`src/rtl/muldiv_unit.sv`:
```
// Iterative RISC-V M-extension multiply/divide unit: one radix-2 step per clock,
// signed operations run on magnitudes and are negated on the way into the result register.
module muldiv_unit #(
   parameter int WORDSIZE = 32
) (
   input  logic                clk,
   input  logic                rst,
   input  logic                start,
   input  logic [2:0]          funct3,
   input  logic [WORDSIZE-1:0] rs1_data,
   input  logic [WORDSIZE-1:0] rs2_data,
   input  logic [4:0]          rd_addr,
   input  logic                flush,
   output logic                busy,
   output logic                done,
   output logic [WORDSIZE-1:0] result,
   output logic [4:0]          wb_addr,
   output logic                wb_we
);

   localparam int W  = WORDSIZE;
   localparam int CW = $clog2(WORDSIZE);

   localparam logic [1:0] IDLE = 2'd0;
   localparam logic [1:0] CALC = 2'd1;
   localparam logic [1:0] DONE = 2'd2;

   logic [1:0]     state_q, state_d;
   logic [2:0]     op_q, op_d;
   logic [W-1:0]   opnd_q, opnd_d;
   logic [2*W-1:0] prod_q, prod_d;
   logic [CW-1:0]  cnt_q, cnt_d;
   logic           neg_q, neg_d;
   logic [4:0]     rd_q, rd_d;
   logic [W-1:0]   result_q, result_d;

   logic           sgnA, sgnB, divZero, divOvf;
   logic [W-1:0]   magA, magB, specialVal;
   logic [W:0]     addSum, remShift;
   logic [W-1:0]   diffLow;
   logic           remGeq;
   logic [2*W-1:0] stepVal, fullSigned;
   logic [W-1:0]   divRaw, divOut, finalVal;

   // Operand conditioning at acceptance: sign extraction, magnitudes and the
   // divide-by-zero / signed-overflow shortcuts that bypass the iteration.
   always_comb begin
      sgnA = rs1_data[W-1] & ((funct3 == 3'b001) | (funct3 == 3'b010) |
                              (funct3 == 3'b100) | (funct3 == 3'b110));
      sgnB = rs2_data[W-1] & ((funct3 == 3'b001) | (funct3 == 3'b100) |
                              (funct3 == 3'b110));
      magA = sgnA ? -rs1_data : rs1_data;
      magB = sgnB ? -rs2_data : rs2_data;
      divZero = funct3[2] & (rs2_data == '0);
      divOvf  = funct3[2] & ~funct3[0] & (rs1_data == {1'b1, {(W-1){1'b0}}}) &
                (rs2_data == '1);
      if (divZero)
         specialVal = funct3[1] ? rs1_data : '1;
      else
         specialVal = funct3[1] ? '0 : {1'b1, {(W-1){1'b0}}};
   end

   // One iteration: shift-add for multiply ({hi, multiplier} shifts right),
   // restoring subtract for divide ({remainder, quotient} shifts left).
   always_comb begin
      addSum   = {1'b0, prod_q[2*W-1:W]} + (prod_q[0] ? {1'b0, opnd_q} : '0);
      remShift = prod_q[2*W-1:W-1];
      remGeq   = remShift >= {1'b0, opnd_q};
      diffLow  = remShift[W-1:0] - opnd_q;
      if (!op_q[2])
         stepVal = {addSum, prod_q[W-1:1]};
      else if (remGeq)
         stepVal = {diffLow, prod_q[W-2:0], 1'b1};
      else
         stepVal = {remShift[W-1:0], prod_q[W-2:0], 1'b0};
   end

   // Result selection from the final step; MUL never sets neg_q so the low half is raw.
   always_comb begin
      fullSigned = neg_q ? -stepVal : stepVal;
      divRaw     = op_q[1] ? stepVal[2*W-1:W] : stepVal[W-1:0];
      divOut     = neg_q ? -divRaw : divRaw;
      if (op_q[2])
         finalVal = divOut;
      else if (op_q[1:0] == 2'b00)
         finalVal = fullSigned[W-1:0];
      else
         finalVal = fullSigned[2*W-1:W];
   end

   // Control FSM and next-state for all datapath registers.
   always_comb begin
      state_d  = state_q;
      op_d     = op_q;
      opnd_d   = opnd_q;
      prod_d   = prod_q;
      cnt_d    = cnt_q;
      neg_d    = neg_q;
      rd_d     = rd_q;
      result_d = result_q;
      case (state_q)
         IDLE: begin
            if (start && !flush) begin
               op_d   = funct3;
               rd_d   = rd_addr;
               neg_d  = (funct3 == 3'b110) ? sgnA : (sgnA ^ sgnB);
               opnd_d = magB;
               prod_d = {{W{1'b0}}, magA};
               cnt_d  = '0;
               if (divZero || divOvf) begin
                  state_d  = DONE;
                  result_d = specialVal;
               end else begin
                  state_d = CALC;
               end
            end
         end
         CALC: begin
            if (flush) begin
               state_d = IDLE;
            end else begin
               prod_d = stepVal;
               cnt_d  = cnt_q + 1'b1;
               if (cnt_q == CW'(W - 1)) begin
                  state_d  = DONE;
                  result_d = finalVal;
               end
            end
         end
         DONE:    state_d = IDLE;
         default: state_d = IDLE;
      endcase
   end

   always_ff @(posedge clk or posedge rst) begin
      if (rst) begin
         state_q  <= IDLE;
         op_q     <= '0;
         opnd_q   <= '0;
         prod_q   <= '0;
         cnt_q    <= '0;
         neg_q    <= 1'b0;
         rd_q     <= '0;
         result_q <= '0;
      end else begin
         state_q  <= state_d;
         op_q     <= op_d;
         opnd_q   <= opnd_d;
         prod_q   <= prod_d;
         cnt_q    <= cnt_d;
         neg_q    <= neg_d;
         rd_q     <= rd_d;
         result_q <= result_d;
      end
   end

   assign busy    = (state_q != IDLE);
   assign done    = (state_q == DONE) && !flush;
   assign wb_we   = done && (rd_q != 5'd0);
   assign wb_addr = rd_q;
   assign result  = result_q;

endmodule

```
`config.mk`:
```
export PLATFORM = ihp-sg13g2
export DESIGN_NAME = muldiv_unit
export DESIGN_NICKNAME = d
export VERILOG_FILES = /design/src/rtl/muldiv_unit.sv
export SDC_FILE = /design/constraint.sdc
export NUM_CORES = 1
export LEC_CHECK = 0
export ABC_AREA = 1
export BUFFER_PORTS_ARGS = -buffer_cell sg13g2_buf_4
export CAP_MARGIN = 15
export CELL_PAD_IN_SITES_DETAIL_PLACEMENT = 0
export CELL_PAD_IN_SITES_GLOBAL_PLACEMENT = 1
export CORE_MARGIN = 25
export CORE_UTILIZATION = 51
export CTS_BUF_LIST = sg13g2_buf_4
export DETAILED_ROUTE_END_ITERATION = 8
export PLACE_DENSITY_LB_ADDON = 0.1
export SYNTH_ARGS = -nofsm -noshare
export SYNTH_HDL_FRONTEND = slang
export SYNTH_SLANG_ARGS = --single-unit
```
`constraint.sdc`:
```
create_clock -name clk -period 7.25 [get_ports clk]
set_clock_uncertainty 0.15 [all_clocks]
set_input_delay 1.45 -clock clk [delete_from_list [all_inputs] [get_ports clk]]
set_output_delay 1.45 -clock clk [all_outputs]
set_load 0.02 [all_outputs]
```
==> results of run 1 <==
==> worst max-delay path by stage <==
stage / start / endpoint / slack (ns) / depth (start not counted)
after detailed placement: rs1_data[0] / result[5] / 1.12 / 40
after global routing: rs1_data[0] / result[5] / 1.03 / 40
after CTS: rs1_data[0] / result[5] / 1.53 / 40
final: rs1_data[0] / result[5] / 1.42 / 40
after global placement: rs1_data[0] / result[4] / 1.18 / 40
after floorplan: rs1_data[2] / result[29] / 2.53 / 38
==> where the power goes <==
part	switching (mW)	internal, mW	total (mW)
clock	0.251	0.254	0.506
combinational	2.33	1.26	3.59
sequential	0.202	1.58	1.79
==> Yosys cell counts, drive strengths merged <==
cell    number  share of area
inv        302          0.063
nor4         6         0.0029
a21o        25          0.012
a21oi      300           0.11
nor3        56          0.020
a221oi       2         0.0011
nand2b      58          0.020
nand2      375           0.11
nand4       16         0.0066
or2          1        0.00034
and2        10         0.0034
nor2       279          0.078
a22oi       30          0.012
o21ai      287          0.099
xnor2      103          0.057
and3        11         0.0053
dfrbpq     144           0.27
nand3b      20         0.0096
nor2b       27         0.0098
xor2        30          0.016
mux2         5         0.0034
buf        184          0.059
nand3      110          0.038
==> area by class of cell <==
type                    instances  area [µm²]
clock buffers                  49         711
clock inverters                16        87.1
fillers                      3148       22100
inverters                     302        1670
multi-input cells            1751       16100
flip-flops and latches        144        7050
repair buffers                285        2900
==> state kept, by name (all words and copies together) (netlist names) <==
signal,flops
result,32
wb_addr,5
neg_q,1
prod_q,64
op_q,3
cnt_q,5
opnd_q,32
state_q,2
==> critical path, delay by kind of cell <==
kind,cells,cell delay (ns)
buf+inv,12,1.05
simple gates,26,3.25
compound gates,2,0.17
==> stage by stage <==
stage | util | instances | power, mW
2_1_floorplan | - | 2381 | 4.46
3_3_place_gp | 0.548 | 2482 | 5.30
3_5_place_dp | 0.548 | 2482 | 5.35
4_1_cts | 0.564 | 2547 | 5.87
5_1_grt | 0.564 | 2547 | 6.38
6_report | 0.564 | 2547 | 5.88
==> per-layer routing <==
layer | GRT usage | vias up
Metal2 | 0.264 | 7277
Metal3 | 0.177 | 400
Metal4 | 0.00262 | 6
Metal1 | - | 8093
Metal5 | 0 | -
==> cell families after synthesis <==
group                  share of synthesized area
AO/OA/AOI/OAI                              0.229
XOR/XNOR                                  0.0731
buffers and inverters                      0.122
flip-flops                                 0.267
multiplexers                             0.00344
AND/OR/NAND/NOR                            0.304
==> results.py, run 1 <==
metrics = {
    "status": {
        "status": "finished with violations",
        "violations": "fanout limit",
    },
    "floorplanning": {
        "tapCellCount": 0,
        "die_x_um": 278,
        "die_y_um": 278,
        "design.portCount": 116,
        "design.core.area_um2": 50600,
        "start_util": 0.521,
        "die_area_um2": 77000,
        "rows": 59,
    },
    "route": {
        "detail-route-antenna-nets": 0,
        "wl_per_cell_um": 25.3,
        "highest_layer": "Metal5",
        "wl_metal2_um": 33100,
        "wl_metal4_um": 2550,
        "first_pass_iters": 4,
        "vias": 15800,
        "metal3_length_um": 28800,
        "wl_um": 64400,
        "drc": 0,
        "dr.first_iter.drc_count": 770,
        "viasPerCell": 6.19,
    },
    "worst_setup_path": {
        "worstSetupPathType": "in2reg",
        "critPathMaxFanout": 8,
        "cp_slowest_cell": "nand2_1",
        "crit_path_frequent_cell": "nor2_1",
        "start_kind": "input pin",
        "worstRegToRegCells": 51,
        "r2r_end": "result[21]",
        "rrSetupSlack_ns": 1.78,
        "critPathArrivalTime_ns": 5.95,
        "cp-end-kind": "register",
        "r2r_start": "opnd_q[0]",
        "critical_path_required_ns": 7.38,
        "slowest_delay_ns": 0.26,
    },
    "power": {
        "p_per_area_nw_per_um2": 206,
        "vdd_drop_max_mv": 6.85,
        "p_leak_nw": 1470,
    },
    "layout": {
        "area_delta_synth_final_pct": 8.10,
        "insertedDiodeCount": 0,
        "stdcell_area_um2": 28500,
        "final_common_cell": "nand2_1",
        "fin_nets": 2609,
        "layout_common_cells": "nand2_1 (325), inv_1 (312), a21oi_1 (289)",
        "drive_gt1_frac": 0.0989,
    },
    "clocking": {
        "cts_hold_buf": 0,
        "htreeDepth": 5,
        "cts_sinks": 144,
        "cts_root_buf": "buf_4",
        "cts_setup_buffers": 0,
        "clk_latency_ns": 0.41,
        "numCtsBuffers": 49,
        "tritoncts": "built",
        "cts.clk_slew.worst_paths_ns": 0.04,
        "clock_path_buffers": 3,
        "cts_resized": 0,
    },
    "grt": {
        "grt_max_degree": 17,
        "grt_pass1_vias": 15800,
        "antenna_found_initial": 0,
        "grt_usage": 0.109,
        "grt_pass1_wl_um": 100000,
        "overflow": 0,
    },
    "placed_design": {
        "pre_cts_slack_ns": 1.12,
        "dp_hpwl_um": 52800,
        "placed_area_um2": 27700,
        "io_buffers": 115,
        "place_congestion": 0.515,
    },
    "sta": {
        "worstMarginPinSlew_ns": 0.517,
        "fin_ws_ns": 1.42,
        "post-route-min-period_ns": 5.83,
        "post-route-period-util": 0.804,
        "drv_fanout": 1,
        "setup_tns_ns": 0,
        "slew_headroom": 0.794,
        "rsz0062_at_grt": "no",
        "drv_slew": 0,
        "setup_viol": 0,
        "hold_slack_ns": 0.150,
        "hold_viol_final": 0,
        "max_freq_mhz": 172,
    },
    "flow_run": {
        "max_cap_viol_count": 0,
    },
    "synth": {
        "seq_area_frac_synth": 0.267,
        "syn_inst": 2381,
        "synth_area_um2": 26400,
        "ys_types": 36,
        "synth_seq_cells": 144,
        "syn_nets": 2457,
        "yosys_warnings": 1,
        "syn_area_per_cell_um2": 11.1,
    },
    "worst_hold_path": {
        "hold-path-endpoint": "prod_q[52]",
        "hp-class": "reg2reg",
        "hold_start": "prod_q[52]",
        "min_delay_path_depth": 2,
    },
}
Note: power is estimated with default switching activity, not from simulation.
==> inputs of run 2 (changes only) <==
Settings changed: CORE_UTILIZATION 51 to 43.
Clock period 7.25 ns to 4.9 ns, I/O delays scaled along.
==> run 2 against run 1 <==
Effect of this change:
- critical endpoint is now result[23]
- final cell count increased by 6.0%
- the flow finishes with violations (fanout limit, setup timing)
- non-clock buffer count up 152
- clock power up 44%
- critical path depth grew 11
- core utilization fell by 7.0 points
- highest routed layer unchanged
- register-to-register slack lost 1.8 ns
- setup slack worse by 1.5 ns
- critical path type is now reg2reg
==> results.py, run 2 (synthesized netlist as in run 1, its figures left out) <==
metrics = {
    "clocking": {
        "htreeDepth": 5,
        "numCtsBuffers": 49,
        "cts_hold_buf": 0,
        "clock_path_buffers": 3,
        "cts_root_buf": "buf_4",
        "cts.clk_slew.worst_paths_ns": 0.04,
        "tritoncts": "built",
        "clk_latency_ns": 0.42,
        "cts_sinks": 144,
    },
    "worst_setup_path": {
        "cpLargestDelayFamily": "buffers and inverters",
        "crit_buf_inv": 28,
        "crit_path_frequent_cell": "buf_1",
        "critPathArrivalTime_ns": 5.06,
        "critical_path_required_ns": 5.03,
        "rrSetupSlack_ns": -0.03,
        "cp_slowest_cell": "dfrbpq_2",
        "cp-end-kind": "register",
        "start_kind": "register",
        "critPathMaxFanout": 3,
        "worstSetupPathType": "reg2reg",
        "slowest_delay_ns": 0.23,
    },
    "sta": {
        "rsz0062_at_grt": "yes",
        "post-route-min-period_ns": 4.93,
        "setup_viol": 2,
        "drv_slew": 0,
        "hold_slack_ns": 0.149,
        "worstMarginPinSlew_ns": 0.548,
        "hold_viol_final": 0,
        "max_freq_mhz": 203,
        "fin_ws_ns": -0.0291,
        "slew_headroom": 0.781,
        "post-route-period-util": 1.01,
        "drv_fanout": 1,
    },
    "status": {
        "status": "finished with violations",
        "violations": "fanout limit, setup timing",
    },
    "layout": {
        "register_area_um2": 7060,
        "fin_nets": 2761,
        "drive_gt1_frac": 0.116,
        "layout_common_cells": "nand2_1 (315), inv_1 (312), buf_1 (291)",
        "fillers": 3952,
        "stdcell_area_um2": 30000,
        "area_delta_synth_final_pct": 13.7,
        "regMostFlops": "prod_q",
        "largest_register_ff_count": 64,
        "multi_input_area_um2": 16200,
        "final_common_cell": "nand2_1",
        "insertedDiodeCount": 0,
    },
    "floorplanning": {
        "start_util": 0.435,
        "die_y_um": 298,
        "design.portCount": 116,
        "design.core.area_um2": 60700,
        "die_x_um": 298,
        "rows": 65,
        "die_area_um2": 88700,
        "tapCellCount": 0,
    },
    "placed_design": {
        "placed_area_um2": 28600,
        "dp_hpwl_um": 55500,
        "place_congestion": 0.500,
        "io_buffers": 115,
    },
    "power": {
        "p_leak_nw": 2010,
        "p_per_area_nw_per_um2": 304,
        "vdd_drop_max_mv": 11.9,
    },
    "grt": {
        "grt_usage": 0.0977,
        "antenna_found_initial": 0,
        "grt_pass1_wl_um": 103000,
        "grt_pass1_vias": 15900,
        "overflow": 0,
        "grt_max_degree": 17,
    },
    "route": {
        "wl_um": 68100,
        "viasPerCell": 5.96,
        "detail-route-antenna-nets": 0,
        "vias": 16100,
        "wl_per_cell_um": 25.2,
        "dr.first_iter.drc_count": 989,
        "drc": 0,
        "first_pass_iters": 5,
    },
    "worst_hold_path": {
        "hp-class": "reg2reg",
    },
    "flow_run": {
        "max_cap_viol_count": 0,
    },
}
run 2: worst reg2reg max path: cells and delay by family, from the launching register on:
family                    cells  stage delay (ns)
and+or+nand+nor              14             1.48
DFF                           1             0.23
AOI/OAI and AO/OA             8             0.94
buffers and inverters        28             1.92
xor gates and xnor gates      1             0.09
run 2: stage by stage:
step	worst slack, ns	cells	power (mW)	setup TNS, ns	utilization
final	-0.0291	2699	9.12	-0.0346	0.494
after global routing	-0.483	2699	9.92	-6.51	0.494
after CTS	0.0490	2639	8.90	0	0.484
after detailed placement	-0.174	2574	8.15	-4.19	0.471
after global placement	-0.0870	2574	8.09	-1.62	0.471
after floorplan	0.649	2381	6.60	0	-
run 2: timing repair:
item | in CTS | in global routing
resized for setup | 0 | 39
setup endpoints to repair | 0 | 32
setup buffers | 0 | 63
endpoints found under the hold margin | 0 | 0
run 2: worst paths after layout:
check	start	end	cells after the start
max in group asynchronous	rst	result[5]	6
min in group asynchronous	rst	prod_q[60]	2
setup reg to reg	opnd_q[0]	result[23]	51
setup / recovery	opnd_q[0]	result[23]	51
hold reg to reg	op_q[0]	op_q[0]	2
hold / removal	op_q[0]	op_q[0]	2
run 2: area by class of cell:
| type | instances | area share |
|---|---|---|
| sequential | 144 | 0.235 |
| clock inverter | 16 | 0.00290 |
| clock buffer | 49 | 0.0237 |
| multi-input combinational | 1751 | 0.541 |
| timing repair buffer | 437 | 0.142 |
| inverter | 302 | 0.0555 |
run 2: routing by layer:
layer	GRT usage	vias up	routed length, µm
Metal1	-	8428	-
Metal3	0.156	342	29300
Metal2	0.242	7310	36500
Metal4	0.00125	6	2320
Metal5	0	-	10
run 2: power breakdown:
group / switching, mW / internal, mW
logic: 3.63 / 2.11
clock network: 0.353 / 0.376
registers: 0.297 / 2.35
total: 4.28 / 4.84
==> inputs of run 3 (changes only) <==
Settings changed: CORE_ASPECT_RATIO set to 0.5.
Clock period 4.9 ns to 4.5 ns, I/O delays scaled along.
==> run 3 against run 2 <==
Effect of this change:
- routed wire length is 7.9% higher
- sequential power increased by 8.7%
- register-to-register slack got worse by 0.07 ns
- sequential share of layout area shrank 1.8 points
- total power increased by 17%
- critical endpoint is now opnd_q[9]
- the flow still finishes with violations (fanout limit, setup timing)
- non-clock buffer count up 279
- cell area rose by 8.0%
- global-route usage up 0.34 points
- clock power is 9.3% higher
- critical path depth rose by 4
- via count grew 5.3%
==> results.py, run 3 (synthesized netlist as in run 1, its figures left out) <==
metrics = {
    "clocking": {
        "numCtsBuffers": 49,
        "cts_root_buf": "buf_4",
        "clk_latency_ns": 0.44,
        "cts.clk_slew.worst_paths_ns": 0.04,
        "htreeDepth": 5,
        "cts_sinks": 144,
        "tritoncts": "built",
        "clock_path_buffers": 3,
    },
    "layout": {
        "insertedDiodeCount": 0,
        "fillers": 3739,
        "regMostFlops": "prod_q",
        "area_delta_synth_final_pct": 22.7,
        "final_util": 0.544,
        "stdcell_area_um2": 32400,
        "fin_nets": 3040,
        "final_common_cell": "buf_1",
        "largest_register_ff_count": 64,
        "drive_gt1_frac": 0.124,
        "layout_common_cells": "buf_1 (551), inv_1 (311), nand2_1 (302)",
    },
    "sta": {
        "max_freq_mhz": 211,
        "hold_slack_ns": 0.150,
        "drv_fanout": 1,
        "worstMarginPinSlew_ns": 0.697,
        "hold_viol_final": 0,
        "fin_ws_ns": -0.249,
        "setup_viol": 14,
        "drv_slew": 0,
        "rsz0062_at_grt": "yes",
        "post-route-min-period_ns": 4.75,
        "post-route-period-util": 1.06,
        "slew_headroom": 0.722,
    },
    "worst_setup_path": {
        "cp_slowest_cell": "nand3_1",
        "critical_path_required_ns": 4.65,
        "critPathArrivalTime_ns": 4.90,
        "slowest_delay_ns": 0.15,
        "r2r_start": "prod_q[32]",
        "worstRegToRegCells": 53,
        "r2r_end": "result[27]",
        "rrSetupSlack_ns": -0.10,
        "cp-end-kind": "register",
        "start_kind": "input pin",
        "crit_path_frequent_cell": "buf_1",
        "worstSetupPathType": "in2reg",
        "critPathMaxFanout": 2,
    },
    "route": {
        "vias": 16900,
        "dr.first_iter.drc_count": 802,
        "drc": 0,
        "viasPerCell": 5.69,
        "first_pass_iters": 5,
        "detail-route-antenna-nets": 0,
        "wl_um": 73500,
        "wl_per_cell_um": 24.7,
    },
    "grt": {
        "grt_usage": 0.101,
        "overflow": 0,
        "grt_max_degree": 17,
        "antenna_found_initial": 0,
        "grt_pass1_wl_um": 109000,
        "grt_pass1_vias": 16900,
    },
    "worst_hold_path": {
        "hold_start": "result[13]",
        "min_delay_path_depth": 2,
        "hp-class": "reg2reg",
        "hold-path-endpoint": "result[13]",
    },
    "floorplanning": {
        "design.core.area_um2": 59500,
        "die_area_um2": 90200,
        "rows": 45,
        "design.portCount": 116,
        "start_util": 0.444,
        "die_x_um": 400,
        "die_y_um": 225,
        "tapCellCount": 0,
    },
    "placed_design": {
        "io_buffers": 115,
        "place_congestion": 0.494,
        "placed_area_um2": 29900,
        "dp_hpwl_um": 58200,
    },
    "power": {
        "p_per_area_nw_per_um2": 330,
        "p_leak_nw": 1810,
        "vdd_drop_max_mv": 11.5,
        "finalPower_mw": 10.7,
    },
    "status": {
        "violations": "fanout limit, setup timing",
        "status": "finished with violations",
    },
    "flow_run": {
        "max_cap_viol_count": 0,
    },
}
[run 3: cell count changes in the layout (fill, tap and decap cells not counted), sizes merged]
cell / change
buf: +279
[run 3: cell type report]
cell class	count	area, µm²	area share
Clock buffer	49	711	0.0220
Clock inverter	16	87.1	0.00269
Inverter	302	1670	0.0517
Multi-Input combinational cell	1751	16400	0.506
Sequential cell	144	7060	0.218
Timing Repair Buffer	716	6460	0.199
[run 3: power by group]
group | switching (mW) | internal [mW]
Clock | 0.387 | 0.409
Combinational | 4.32 | 2.69
Sequential | 0.317 | 2.55
Total | 5.03 | 5.65
[run 3: how the worst max path moves through the flow]
| stage | slack [ns] | start | end |
|---|---|---|---|
| after global routing | -0.49 | opnd_q[0] | result[30] |
| after CTS | -0.03 | opnd_q[1] | result[19] |
| after global placement | -0.30 | rs1_data[2] | result[1] |
| after detailed placement | -0.35 | rs1_data[2] | result[11] |
| after floorplan | 0.33 | rs1_data[2] | result[29] |
| final | -0.25 | rs2_data[1] | opnd_q[9] |
[run 3: timing repair]
item | in CTS | in global routing
setup buffers | 42 | 147
hold buffers | 0 | 0
setup endpoints to repair | 17 | 36
pin swaps | 14 | 49
gates resized for setup | 9 | 72
[run 3: worst max-delay path: cells and delay by family]
family                 cells  cell delay [ns]
XOR/XNOR                   1             0.15
AO/OA/AOI/OAI              1             0.10
AND/OR/NAND/NOR            6             0.55
buffers and inverters     47             3.20
[run 3: layer usage]
layer | vias up | GRT usage | routed length [µm]
Metal1 | 8974 | - | -
Metal2 | 7627 | 0.210 | 34500
Metal3 | 340 | 0.195 | 36800
Metal4 | 2 | 0 | 2150
Metal5 | - | 0 | 9
[run 3: per-stage QoR]
step           TNS (ns)  instances  setup slack [ns]
6_report         -0.914       2978            -0.249
5_1_grt          -10.23       2978            -0.493
4_1_cts         -0.0754       2834           -0.0267
3_5_place_dp     -10.12       2727            -0.347
3_3_place_gp      -8.58       2727            -0.297
2_1_floorplan         0       2381             0.329
